===== src/rtl/present_iter_core.sv =====
// present_iter_core: iterative PRESENT-80/128 block cipher, one round per clock, valid/ready on both sides.
// Define PRESENT_ITER_DECRYPT_EN to add the in_decrypt port, the KEYGEN state and the inverse datapath.
module present_iter_core #(
  parameter int KEY_WIDTH = 128,
  parameter int ROUNDS    = 31
) (
  input  logic                 clk,
  input  logic                 rst_n,
  input  logic                 in_valid,
  output logic                 in_ready,
  input  logic [63:0]          in_data,
  input  logic [KEY_WIDTH-1:0] in_key,
`ifdef PRESENT_ITER_DECRYPT_EN
  input  logic                 in_decrypt,
`endif
  output logic                 out_valid,
  input  logic                 out_ready,
  output logic [63:0]          out_data,
  output logic                 busy
);

  if (ROUNDS < 1 || ROUNDS > 31) begin : g_bad_rounds
    $error("present_iter_core: ROUNDS must be in 1..31");
  end

  localparam logic [63:0] SBOX     = 64'hC56B90AD3EF84712;
  localparam logic [63:0] INV_SBOX = 64'h5EF8C12DB463079A;
  localparam logic [4:0]  LAST     = 5'(ROUNDS);

`ifdef PRESENT_ITER_DECRYPT_EN
  typedef enum logic [1:0] {IDLE, KEYGEN, RUN, DONE} state_t;
`else
  typedef enum logic [1:0] {IDLE, RUN, DONE} state_t;
`endif

  state_t               state_q;
  logic [63:0]          data_q;
  logic [KEY_WIDTH-1:0] key_q;
  logic [4:0]           rnd_q;
  logic [KEY_WIDTH-1:0] key_fwd;
  logic [63:0]          rk_cur;
  logic [63:0]          rk_fwd;
  logic [63:0]          enc_round;

  // Table nibble 0 sits in the top bits, so the bit offset is (15 - x) * 4 = {~x, 2'b00}.
  function automatic logic [3:0] sbox4(input logic [3:0] x);
    return SBOX[{~x, 2'b00} +: 4];
  endfunction

  function automatic logic [63:0] s_layer(input logic [63:0] x);
    logic [63:0] y;
    y = '0;
    for (int unsigned n = 0; n < 16; n++) y[4*n +: 4] = sbox4(x[4*n +: 4]);
    return y;
  endfunction

  function automatic logic [63:0] p_layer(input logic [63:0] x);
    logic [63:0] y;
    y = '0;
    y[63] = x[63];
    for (int unsigned i = 0; i < 63; i++) y[(16*i) % 63] = x[i];
    return y;
  endfunction

`ifdef PRESENT_ITER_DECRYPT_EN
  logic                 dec_q;
  logic [KEY_WIDTH-1:0] key_inv;
  logic [63:0]          rk_inv;
  logic [63:0]          dec_round;

  function automatic logic [3:0] inv_sbox4(input logic [3:0] x);
    return INV_SBOX[{~x, 2'b00} +: 4];
  endfunction

  function automatic logic [63:0] inv_s_layer(input logic [63:0] x);
    logic [63:0] y;
    y = '0;
    for (int unsigned n = 0; n < 16; n++) y[4*n +: 4] = inv_sbox4(x[4*n +: 4]);
    return y;
  endfunction

  function automatic logic [63:0] inv_p_layer(input logic [63:0] x);
    logic [63:0] y;
    y = '0;
    y[63] = x[63];
    for (int unsigned i = 0; i < 63; i++) y[i] = x[(16*i) % 63];
    return y;
  endfunction
`endif

  if (KEY_WIDTH == 80) begin : g_ks
    always_comb begin
      key_fwd        = {key_q[18:0], key_q[79:19]};
      key_fwd[79:76] = sbox4(key_fwd[79:76]);
      key_fwd[19:15] = key_fwd[19:15] ^ rnd_q;
    end
`ifdef PRESENT_ITER_DECRYPT_EN
    logic [79:0] key_t;
    always_comb begin
      key_t        = key_q;
      key_t[19:15] = key_q[19:15] ^ rnd_q;
      key_t[79:76] = inv_sbox4(key_q[79:76]);
      key_inv      = {key_t[60:0], key_t[79:61]};
    end
`endif
  end else if (KEY_WIDTH == 128) begin : g_ks
    always_comb begin
      key_fwd          = {key_q[66:0], key_q[127:67]};
      key_fwd[127:124] = sbox4(key_fwd[127:124]);
      key_fwd[123:120] = sbox4(key_fwd[123:120]);
      key_fwd[66:62]   = key_fwd[66:62] ^ rnd_q;
    end
`ifdef PRESENT_ITER_DECRYPT_EN
    logic [127:0] key_t;
    always_comb begin
      key_t          = key_q;
      key_t[66:62]   = key_q[66:62] ^ rnd_q;
      key_t[127:124] = inv_sbox4(key_q[127:124]);
      key_t[123:120] = inv_sbox4(key_q[123:120]);
      key_inv        = {key_t[60:0], key_t[127:61]};
    end
`endif
  end else begin : g_ks
    $error("present_iter_core: KEY_WIDTH must be 80 or 128");
    always_comb begin
      key_fwd = '0;
`ifdef PRESENT_ITER_DECRYPT_EN
      key_inv = '0;
`endif
    end
  end

  assign rk_cur    = key_q[KEY_WIDTH-1 -: 64];
  assign rk_fwd    = key_fwd[KEY_WIDTH-1 -: 64];
  assign enc_round = p_layer(s_layer(data_q ^ rk_cur));
`ifdef PRESENT_ITER_DECRYPT_EN
  assign rk_inv    = key_inv[KEY_WIDTH-1 -: 64];
  assign dec_round = inv_s_layer(inv_p_layer(data_q ^ rk_cur));
`endif

  always_ff @(posedge clk) begin
    if (!rst_n) begin
      state_q   <= IDLE;
      data_q    <= '0;
      key_q     <= '0;
      rnd_q     <= '0;
      out_data  <= '0;
      out_valid <= 1'b0;
      in_ready  <= 1'b1;
      busy      <= 1'b0;
`ifdef PRESENT_ITER_DECRYPT_EN
      dec_q     <= 1'b0;
`endif
    end else begin
      case (state_q)
        IDLE: begin
          if (in_valid) begin
            data_q   <= in_data;
            key_q    <= in_key;
            rnd_q    <= 5'd1;
            in_ready <= 1'b0;
            busy     <= 1'b1;
`ifdef PRESENT_ITER_DECRYPT_EN
            dec_q    <= in_decrypt;
            state_q  <= in_decrypt ? KEYGEN : RUN;
`else
            state_q  <= RUN;
`endif
          end
        end
`ifdef PRESENT_ITER_DECRYPT_EN
        // Walk the encrypt schedule forward so RUN can peel round keys off in reverse.
        KEYGEN: begin
          key_q <= key_fwd;
          if (rnd_q == LAST) state_q <= RUN;
          else               rnd_q   <= rnd_q + 5'd1;
        end
`endif
        RUN: begin
`ifdef PRESENT_ITER_DECRYPT_EN
          if (dec_q) begin
            data_q <= dec_round;
            key_q  <= key_inv;
            if (rnd_q == 5'd1) begin
              out_data  <= dec_round ^ rk_inv;
              out_valid <= 1'b1;
              state_q   <= DONE;
            end else begin
              rnd_q <= rnd_q - 5'd1;
            end
          end else
`endif
          begin
            data_q <= enc_round;
            key_q  <= key_fwd;
            if (rnd_q == LAST) begin
              out_data  <= enc_round ^ rk_fwd;
              out_valid <= 1'b1;
              state_q   <= DONE;
            end else begin
              rnd_q <= rnd_q + 5'd1;
            end
          end
        end
        DONE: begin
          if (out_ready) begin
            out_valid <= 1'b0;
            in_ready  <= 1'b1;
            busy      <= 1'b0;
            state_q   <= IDLE;
          end
        end
        default: state_q <= IDLE;
      endcase
    end
  end

endmodule


===== config.mk =====
export PLATFORM = asap7
export DESIGN_NAME = present_iter_core
export DESIGN_NICKNAME = d
export VERILOG_FILES = /design/src/rtl/present_iter_core.sv
export SDC_FILE = /design/constraint.sdc
export NUM_CORES = 1
export LEC_CHECK = 0
export BUFFER_PORTS_ARGS = -buffer_cell BUFx4_ASAP7_75t_R
export CAP_MARGIN = 0
export CORE_MARGIN = 1
export CORE_UTILIZATION = 40
export CORNER = TC
export CTS_CLUSTER_SIZE = 12
export DETAILED_ROUTE_END_ITERATION = 12
export GPL_TIMING_DRIVEN = 1
export PLACE_DENSITY_LB_ADDON = 0.15
export SETUP_SLACK_MARGIN = 15.0
export SYNTH_ARGS = -nofsm -noshare
export SYNTH_HDL_FRONTEND = slang
export SYNTH_SLANG_ARGS = --single-unit

===== constraint.sdc =====
# times in ps, capacitances in fF
create_clock -name clk -period 329 [get_ports clk]
set_input_delay 32.9 -clock clk [delete_from_list [all_inputs] [get_ports clk]]
set_output_delay 32.9 -clock clk [all_outputs]
set_load 2 [all_outputs]

# Word level (Yosys, flattened, before mapping)
# Index checks and enable logic that the tools add are counted.
# W data, S select, Z words.
[word_totals]
reg_bits = 266
in_bits = 196
output_inout_bits = 67
elab_cells = 84
[classes]
add_sub_neg = 1
n_eq_ne = 7
shifts = 18
n_mux = 19
bitwise_logic = 21
n_reduce_logical = 10
[op_table]
columns = ["op", "count"]
rows = [
  ["$shiftx A64 B7 Y4 const A", 18],
  ["$pmux W128 S2", 1],
  ["$mux W128", 1],
  ["$pmux W64 S2", 1],
  ["$xor A64 B64 Y64", 2],
  ["$not A4 Y4", 18],
  ["$mux W64", 1],
  ["$reduce_and A3 Y1", 4],
  ["$mux W5", 2],
  ["$pmux W5 S2", 1],
  ["$ne A2 B2 Y1 const B", 4],
  ["$mux W2", 3],
  ["$pmux W1 S2", 3],
  ["$pmux W2 S3", 1],
  ["$reduce_bool A2 Y1", 3],
  ["$add A5 B1 Y5 const B", 1],
  ["$eq A5 B5 Y1 const B", 1],
  ["$mux W1", 5],
  ["$xor A5 B5 Y5", 1],
  ["$reduce_and A2 Y1", 2],
  ["$eq A2 B1 Y1 const B", 1],
  ["$eq A2 B2 Y1 const B", 1],
  ["$logic_not A2 Y1", 1],
]

# Depth between registers and ports, before layout
# Gate-level depths: netlist (run 1).
[depth]
depth_word = 4
ltp_mapped = 7

# Least setup slack after synthesis (run 1)
# Ideal clock, no wire load.
[synth_path]
kind = "flip-flop to flip-flop"
start = "reg rnd_q[0]"
end = "reg out_data[31]"
setup_ps = 15.6
arrival_time_ps = 253.9
t_required_ps = 313.4
path_slack_ps = 59.5
stages_incl_launch_ff = 8
n_path_buf = 2
synth_period_minus_slack_ps = 269.5
path_cell_list = "DFFHQNx1 -> OR4x2 -> NOR2x2 -> AND2x4 -> BUFx6f -> BUFx3 -> AO21x1 -> AND2x4"
[synth_via]
elab_chain_cells = 2
[synth_rtl]
columns = ["item", "line_no", "rtl"]
rows = [
  ["start: declaration", "39", "logic [4:0] rnd_q;"],
  ["start signal: assignment", "201", "rnd_q <= rnd_q + 5'd1;"],
  ["$eq A5 B5 Y1", "196", "if (rnd_q == LAST) begin"],
  ["$reduce_and A2 Y1 (no line)", "--", ""],
  ["end signal: assignment", "197", "out_data <= enc_round ^ rk_fwd;"],
  ["end: declaration", "18", "output logic [63:0] out_data,"],
]
# No other way between the ends.
# A chain may end at the register's enable or synchronous reset.

# Worst setup path in the final report (run 1)
[layout_path]
start = "reg state_q[1]"
end = "reg data_q[33]"
[layout_via]
elab_chain_cells = 3
word_cells_on_any_way = 6
[layout_rtl]
columns = ["item", "line_no", "rtl"]
rows = [
  ["start: declaration", "36", "state_t state_q;"],
  ["start signal: assignment", "143", "state_q <= IDLE;"],
  ["start signal: assignment", "167", "state_q <= RUN;"],
  ["start signal: assignment", "199", "state_q <= DONE;"],
  ["$eq A2 B1 Y1 / $logic_not A2 Y1 (equally long branches)", "155", "case (state_q)"],
  ["$reduce_bool A2 Y1 (no line) / $ne A2 B2 Y1 (equally long branches)", "--", ""],
  ["$reduce_and A2 Y1 (no line)", "--", ""],
  ["end signal: assignment", "158", "data_q <= in_data;"],
  ["end signal: assignment", "194", "data_q <= enc_round;"],
  ["end: declaration", "37", "logic [63:0] data_q;"],
]
# Parallel ways exist; a longest one is shown, timed or not.

==> results of run 1 <==
[routing by layer]
| layer | vias up | global-route usage (%) | wire length (um) |
|---|---|---|---|
| M7 | - | 0 | 0 |
| M6 | 0 | 0 | 0 |
| M5 | 0 | 2.20 | 211 |
| M4 | 196 | 2.05 | 480 |
| M3 | 1027 | 21.4 | 3070 |
| M2 | 10200 | 27.7 | 2790 |
| M1 | 6881 | - | - |
[tightest hold or removal path, stage by stage]
cell,delay (ps)
BUFx4,19
OA21x2,21
OA211x2,23
[through the flow]
stage          power (W)  instance area [um2]
6_report         0.00338                  289
5_1_grt          0.00347                  289
4_1_cts          0.00339                  289
3_5_place_dp     0.00244                  266
3_3_place_gp     0.00244                  266
2_1_floorplan    0.00219                  238
[cells in the mapped netlist, drive strengths merged]
cell type,number,area share [%]
AND2,94,3.7
AND3,27,0.99
AND4,8,0.34
AO21,73,2.7
AO221,21,1.3
AO32,20,0.98
AOI21,4,0.20
AOI211,115,8.5
AOI221,6,0.51
BUF,133,4.3
DFFHQN,266,33
INV,139,2.6
NAND2,201,7.4
NOR2,19,0.72
NOR3,1,0.067
OA21,79,3.4
OA211,223,11
OA22,4,0.25
OAI21,25,1.2
OAI22,2,0.12
OR2,13,0.48
OR3,43,1.6
OR4,29,1.3
XNOR2,133,9.2
XOR2,70,4.7
[sequential cells by signal, indices dropped and copies added, names as in the netlist]
signal and flops:
state_q 2, data_q 64, out_valid 1, busy 1, key_q 128, rnd_q 5
out_data 64, in_ready 1
[cells by family after synthesis]
| kind of cell | count (synthesis) | synth area share (%) |
|---|---|---|
| buffers and inverters | 272 | 6.90 |
| DFF | 266 | 32.6 |
| and+or+nand+nor | 435 | 16.6 |
| xor gates and xnor gates | 203 | 13.9 |
| AOI/OAI and AO/OA | 572 | 30.0 |
[path summary, 6_finish.rpt]
kind                                  start         end  cells past startpoint
worst min-delay path            in_data[30]  data_q[30]                      3
worst min register to register     key_q[0]    key_q[0]                      1
worst max register to register   state_q[1]  data_q[33]                      5
worst max-delay path             state_q[1]  data_q[33]                      5
[report_power, final]
part	switching [W]	internal (W)	total (W)	leakage [nW]
Combinational	0.000611	0.000697	0.00131	180
Sequential	0.0000910	0.00107	0.00116	59.9
Clock	0.000380	0.000530	0.000910	13.2
Total	0.00108	0.00229	0.00338	253
[cell type report]
| class | count | area [um2] | share of cell area [%] |
|---|---|---|---|
| multi-input combinational | 1210 | 144 | 49.8 |
| sequential | 266 | 77.6 | 26.8 |
| timing repair buffer | 513 | 47.8 | 16.5 |
| clock buffer | 27 | 8.22 | 2.84 |
| inverter | 139 | 6.14 | 2.12 |
| tap | 180 | 5.25 | 1.82 |
| clock inverter | 1 | 0.146 | 0.0504 |
[repair_timing]
action	CTS	global route
setup buffers	0	4
gates resized for setup	0	5
endpoints found under the setup margin	0	101
endpoints found under the hold margin	182	0
hold buffers	194	0
==> impl_metrics.ini, run 1 <==
[clock_tree]
clkSinkCount = 266
clockBufferDepth = 3
clk_pin_slew_ps = 14
cts_tree = done
numCtsBuffers = 26
cts-root-buf = BUFx8
insertion_delay_ps = 97
htree_levels = 1

[finish]
n_fill_cell = 2888
stdcell_count = 2336
layout.nets = 2352
area_growth_pct = 21.5
drive_gt1_share_pct = 52.1
utilization_pct = 48.9
num_antenna_cells = 0
final_common_cell = DFFHQNx1
layout_common_cells = DFFHQNx1 (265), BUFx4 (262), OA211x2 (223)

[global_route]
grt_usage_pct = 11.0
grt_max_degree = 80
overflow = 0
grt_pass1_vias = 16500
grt_first_pass_wirelength_um = 9600

[setup_path]
regToRegSetupSlack_ps = 12
arrival_ps = 401
end_kind = flop
setup.worst_path.class = flop to flop
cp_cell_sequence = BUFx3 > OA21x2 > BUFx6f > OA211x2 > AO32x1
required_ps = 413
cp.buffers_inverters = 2
crit_path_top_delay_cell = OA211x2
crit_family = compound AO/OA/AOI/OAI gates
crit_path_max_fanout = 79
worst_setup_path_start_kind = flop
cpPeakStageDelay_ps = 75

[yosys]
syn_inst = 1748
ys_types = 35
synth.avg_cell_area_um2 = 0.136
ys_warn_count = 1
ys_ff_latch = 266
syn-num-nets = 1944
netlist_area_um2 = 238
seq_area_frac_synth_pct = 32.6

[hold_path]
hold_path.class = primary input to flop

[sta]
fin_ws_ps = 11.5
worst_pin_slew_ps = 227
min_period_ps = 317
max_freq_ghz = 3.15
slew_headroom_pct = 29.1
rsz0062_at_grt = false
post-route-period-util_pct = 96.5
fin_setup_tns_ps = 0
finalMaxSlewViolations = 0
skew_ps = 9.62
finalSetupViolations = 0
hold_violations = 0
hold_slack_ps = 3.52

[route]
drc = 0
postRouteAntennaNets = 0
vias = 18300
dr.pass1.iters = 5
first_iter_violations = 399
wl_um = 6560
wire_per_inst_um = 2.81
vias_per_cell = 7.82

[place]
gp_congestion = 0.579
dp_slack_ps = 27.0
numPortBuffers = 262
dp_cells = 2110
dp_hpwl_um = 4800

[die]
die-height_um = 26.4
num_rows = 90
initial_core_util_pct = 40.2
ios = 263
design.core.area_um2 = 592
die_w_um = 26.4
die-area_um2 = 696

[run]
max-cap-violations = 0

[pwr]
power.density_nw_per_um2 = 11700
ir_worst_vdd_mv = 4.58
leakage_nw = 253

[status]
outcome = finished, final reports clean
Power figures use the tool's default switching activity.
==> run 2, diff against run 1 <==
RECOVER_POWER = 25   (was not set)
clock period = 269 ps   (was 329 ps; I/O delays follow)
==> impl_metrics.ini, run 2 (synthesized netlist as in run 1, its figures left out) <==
[setup_path]
crit_path_max_fanout = 8
r2r_start = state_q[1]
cpPeakStageDelay_ps = 73
end_kind = flop
critPathLaunch = state_q[1]
required_ps = 341
cp_cell_sequence = NAND2x2 > BUFx6f > BUFx12f > BUFx12f > BUFx12f > NAND2x1 > OA211x2 > AOI211x1
crit_family = buffers and inverters
cp_common_cell = BUFx12f
regToRegSetupSlack_ps = -10
setup.worst_path.class = flop to flop
crit_path_top_delay_cell = DFFHQNx2
cp.buffers_inverters = 4
worst_setup_path_start_kind = flop
arrival_ps = 351

[route]
vias_per_cell = 7.48
wl_um = 7530
vias = 20900
wire_per_inst_um = 2.70
first_iter_violations = 359
dr.pass1.iters = 4
drc = 0
postRouteAntennaNets = 0

[clock_tree]
htree_levels = 1
cts-root-buf = BUFx8
numCtsBuffers = 26
clk_pin_slew_ps = 13
clockBufferDepth = 3
clkSinkCount = 266
cts_tree = done
insertion_delay_ps = 96

[global_route]
grt_pass1_vias = 18800
overflow = 0
grt_first_pass_wirelength_um = 10800
grt_usage_pct = 12.4
grt_max_degree = 66

[die]
die_w_um = 26.4
num_rows = 90
die-area_um2 = 696
die-height_um = 26.4
design.core.area_um2 = 592
ios = 263
initial_core_util_pct = 40.2

[place]
dp_cells = 2289
gp_congestion = 0.570
numPortBuffers = 262
dp_hpwl_um = 5130
place_area_um2 = 283

[status]
violations = setup timing
outcome = complete, but fails checks

[sta]
worst_pin_slew_ps = 158
post-route-period-util_pct = 104
fin_setup_tns_ps = -338
max_freq_ghz = 3.58
hold_slack_ps = 3.57
slew_headroom_pct = 50.5
min_period_ps = 279
fin_ws_ps = -9.97
hold_violations = 0
skew_ps = 11.6
finalSetupViolations = 94
finalMaxSlewViolations = 0
rsz0062_at_grt = true

[finish]
num_antenna_cells = 0
reg_top3 = key_q: 128 flops, data_q: 64 flops, out_data: 64 flops
largest_register = key_q
largest_reg_flops = 128
stdcell_count = 2793
layout.nets = 2809
finalInstanceArea_um2 = 344
drive_gt1_share_pct = 62.2
final_common_cell = BUFx2
area_growth_pct = 44.3
layout_common_cells = BUFx2 (296), BUFx4 (268), DFFHQNx1 (265), BUFx3 (265), OA211x2 (223)

[run]
max-cap-violations = 0

[pwr]
ir_worst_vdd_mv = 5.86
finalPower_w = 0.00459
leakage_nw = 336
power.density_nw_per_um2 = 13400

[hold_path]
hold_path.class = primary input to flop
worstHoldStart = in_key[17]
## run 2: area by class of cell
type / count / area, um2
Fill cell: 2867 / 248
Clock buffer: 27 / 8.22
Sequential cell: 266 / 77.6
Timing Repair Buffer: 970 / 99.1
Inverter: 139 / 6.21
Clock inverter: 1 / 0.146
Tap cell: 180 / 5.25
Multi-Input combinational cell: 1210 / 147
## run 2: worst reg2reg max path: stages (launching register included)
cell and delay [ps]:
DFFHQNx2 73, NAND2x2 27, BUFx6f 21, BUFx12f 18, BUFx12f 34, BUFx12f 18, NAND2x1 11, OA211x2 36
AOI211x1 16
## run 2: path summary, 6_finish.rpt
check / to / cells after the start
hold / removal: key_q[17] / 5
setup reg to reg: key_q[91] / 8
setup / recovery: key_q[91] / 8
hold reg to reg: key_q[0] / 1
## run 2: what timing repair did
item,4_1_cts,5_1_grt
hold buffers,292,2
endpoints found under the hold margin,191,2
gates resized for setup,116,128
setup buffers,86,69
endpoints found under the setup margin,209,253
gates cloned,23,10
pin swaps,116,129
## run 2: per-layer routing
layer	global-route usage [%]	wire length, um
M7	0	0
M6	0	0
M5	2.38	207
M4	2.70	723
M3	25.2	3650
M2	29.8	2950
## run 2: power by group
| group | leakage (nW) | total [W] | internal [W] | switching, W |
|---|---|---|---|---|
| sequential | 59.9 | 0.00140 | 0.00130 | 0.0000925 |
| combinational | 263 | 0.00207 | 0.00119 | 0.000884 |
| clock | 13.2 | 0.00111 | 0.000648 | 0.000466 |
## run 2: through the flow
step	util (%)	worst slack (ps)
after floorplan	-	2.77
after global placement	47.9	-4.16
after detailed placement	47.9	-6.20
after CTS	55.7	-7.95
after global routing	58.0	-15.8
final	58.0	-9.97
==> run 3, diff against run 2 <==
==> constraint.sdc (replaced) <==
# times in ps, capacitances in fF
create_clock -name clk -period 269 [get_ports clk]
set_input_delay 26.9 -clock clk [delete_from_list [all_inputs] [get_ports clk]]
set_output_delay 26.9 -clock clk [all_outputs]
set_load 10 [all_outputs]
==> impl_metrics.ini, run 3 (synthesized netlist as in run 1, its figures left out) <==
[finish]
drive_gt1_share_pct = 62.2
final_common_cell = BUFx2
largest_register = key_q
num_antenna_cells = 0
largest_reg_flops = 128
layout.nets = 2809
n_fill_cell = 2879
area_growth_pct = 44.1
layout_common_cells = BUFx2 (315), DFFHQNx1 (265), BUFx3 (265)
finalInstanceArea_um2 = 343
reg_top3 = key_q: 128 flops, data_q: 64 flops, out_data: 64 flops

[global_route]
grt_pass1_vias = 18800
grt_first_pass_wirelength_um = 10800
grt_max_degree = 66
overflow = 0
grt_usage_pct = 12.4

[sta]
skew_ps = 12.2
max_freq_ghz = 3.50
rsz0062_at_grt = true
min_period_ps = 286
post-route-period-util_pct = 106
finalSetupViolations = 105
hold_violations = 0
worst_pin_slew_ps = 143
slew_headroom_pct = 55.2
finalMaxSlewViolations = 0
fin_ws_ps = -17.0

[setup_path]
cpPeakStageDelay_ps = 74
r2r_start = state_q[1]
end_kind = flop
required_ps = 352
crit_family = compound AO/OA/AOI/OAI gates
worst_setup_path_start_kind = flop
cp_cell_sequence = BUFx3 > AND2x4 > BUFx12f > AO21x1 > OA211x2
crit_path_top_delay_cell = DFFHQNx2
r2r_cells = 5
setup.worst_path.class = flop to flop
arrival_ps = 369
cp.buffers_inverters = 2
cp_num_cells = 5
critPathLaunch = state_q[1]
crit_path_max_fanout = 38

[clock_tree]
insertion_delay_ps = 97
cts_tree = done
htree_levels = 1
clk_pin_slew_ps = 13
numCtsBuffers = 26
cts-root-buf = BUFx8
clockBufferDepth = 3
clkSinkCount = 266

[die]
ios = 263
die_w_um = 26.4
die-height_um = 26.4
initial_core_util_pct = 40.2
die-area_um2 = 696
num_rows = 90
design.core.area_um2 = 592

[place]
dp_slack_ps = -6.20
dp_hpwl_um = 5130
gp_congestion = 0.570
numPortBuffers = 262
place_area_um2 = 283

[hold_path]
min_path_cells = 5
worstHoldStart = in_key[17]
hold_path.class = primary input to flop

[route]
vias_per_cell = 7.46
drc = 0
vias = 20800
postRouteAntennaNets = 0
wl_um = 7530
wire_per_inst_um = 2.70
dr.pass1.iters = 4
first_iter_violations = 361

[run]
max-cap-violations = 0

[pwr]
power.density_nw_per_um2 = 13400
leakage_nw = 334
ir_worst_vdd_mv = 5.85

[status]
outcome = complete, but fails checks
violations = setup timing
-- run 3: worst reg2reg max path: stages (launching register included) --
cell      delay (ps)
DFFHQNx2          74
BUFx3             29
AND2x4            25
BUFx12f           23
AO21x1            86
OA211x2           37
-- run 3: stage by stage --
stage / std cells / power, W / utilization [%] / setup TNS (ps) / hold slack (ps)
global route: 2793 / 0.00470 / 58.0 / -1213 / 0.415
floorplan: 1748 / 0.00267 / - / 0 / 36.4
finish: 2793 / 0.00459 / 58.0 / -485 / 3.28
detailed placement: 2289 / 0.00315 / 47.9 / -59.2 / 58.2
CTS: 2717 / 0.00448 / 55.7 / -102 / 0.167
global placement: 2289 / 0.00315 / 47.9 / -33.2 / 57.8
-- run 3: area by class of cell --
cell class	count	area [um2]	share of cell area (%)
multi-input combinational	1210	147	42.8
timing repair buffer	970	98.6	28.8
sequential	266	77.6	22.6
clock buffer	27	8.22	2.40
inverter	139	6.21	1.81
tap	180	5.25	1.53
clock inverter	1	0.146	0.0425
-- run 3: layer usage --
metal	routed length (um)	vias up	track usage [%]
M7	0	-	0
M6	0	0	0
M5	206	0	2.38
M4	711	195	2.70
M3	3650	1293	25.2
M2	2960	11600	29.8
M1	-	7795	-
-- run 3: what timing repair did --
| action | 4_1_cts | 5_1_grt |
|---|---|---|
| hold endpoints to repair | 191 | 2 |
| gates cloned | 23 | 10 |
| pin swaps | 116 | 128 |
| resized for setup | 116 | 130 |
| setup buffers | 86 | 69 |
| setup endpoints to repair | 209 | 255 |
| hold buffers | 292 | 2 |
-- run 3: worst paths after layout --
path / end / slack (ps)
max: out_data[37] / -17
min: key_q[17] / 3
min reg2reg: key_q[0] / 58
max reg2reg: out_data[37] / -17
-- run 3: power breakdown --
part           leakage [nW]  total, W  internal (W)  switching (W)
Clock                  13.2   0.00111      0.000648       0.000466
Combinational           261   0.00208       0.00119       0.000886
Sequential             59.9   0.00140       0.00130      0.0000923
Total                   334   0.00459       0.00314        0.00144
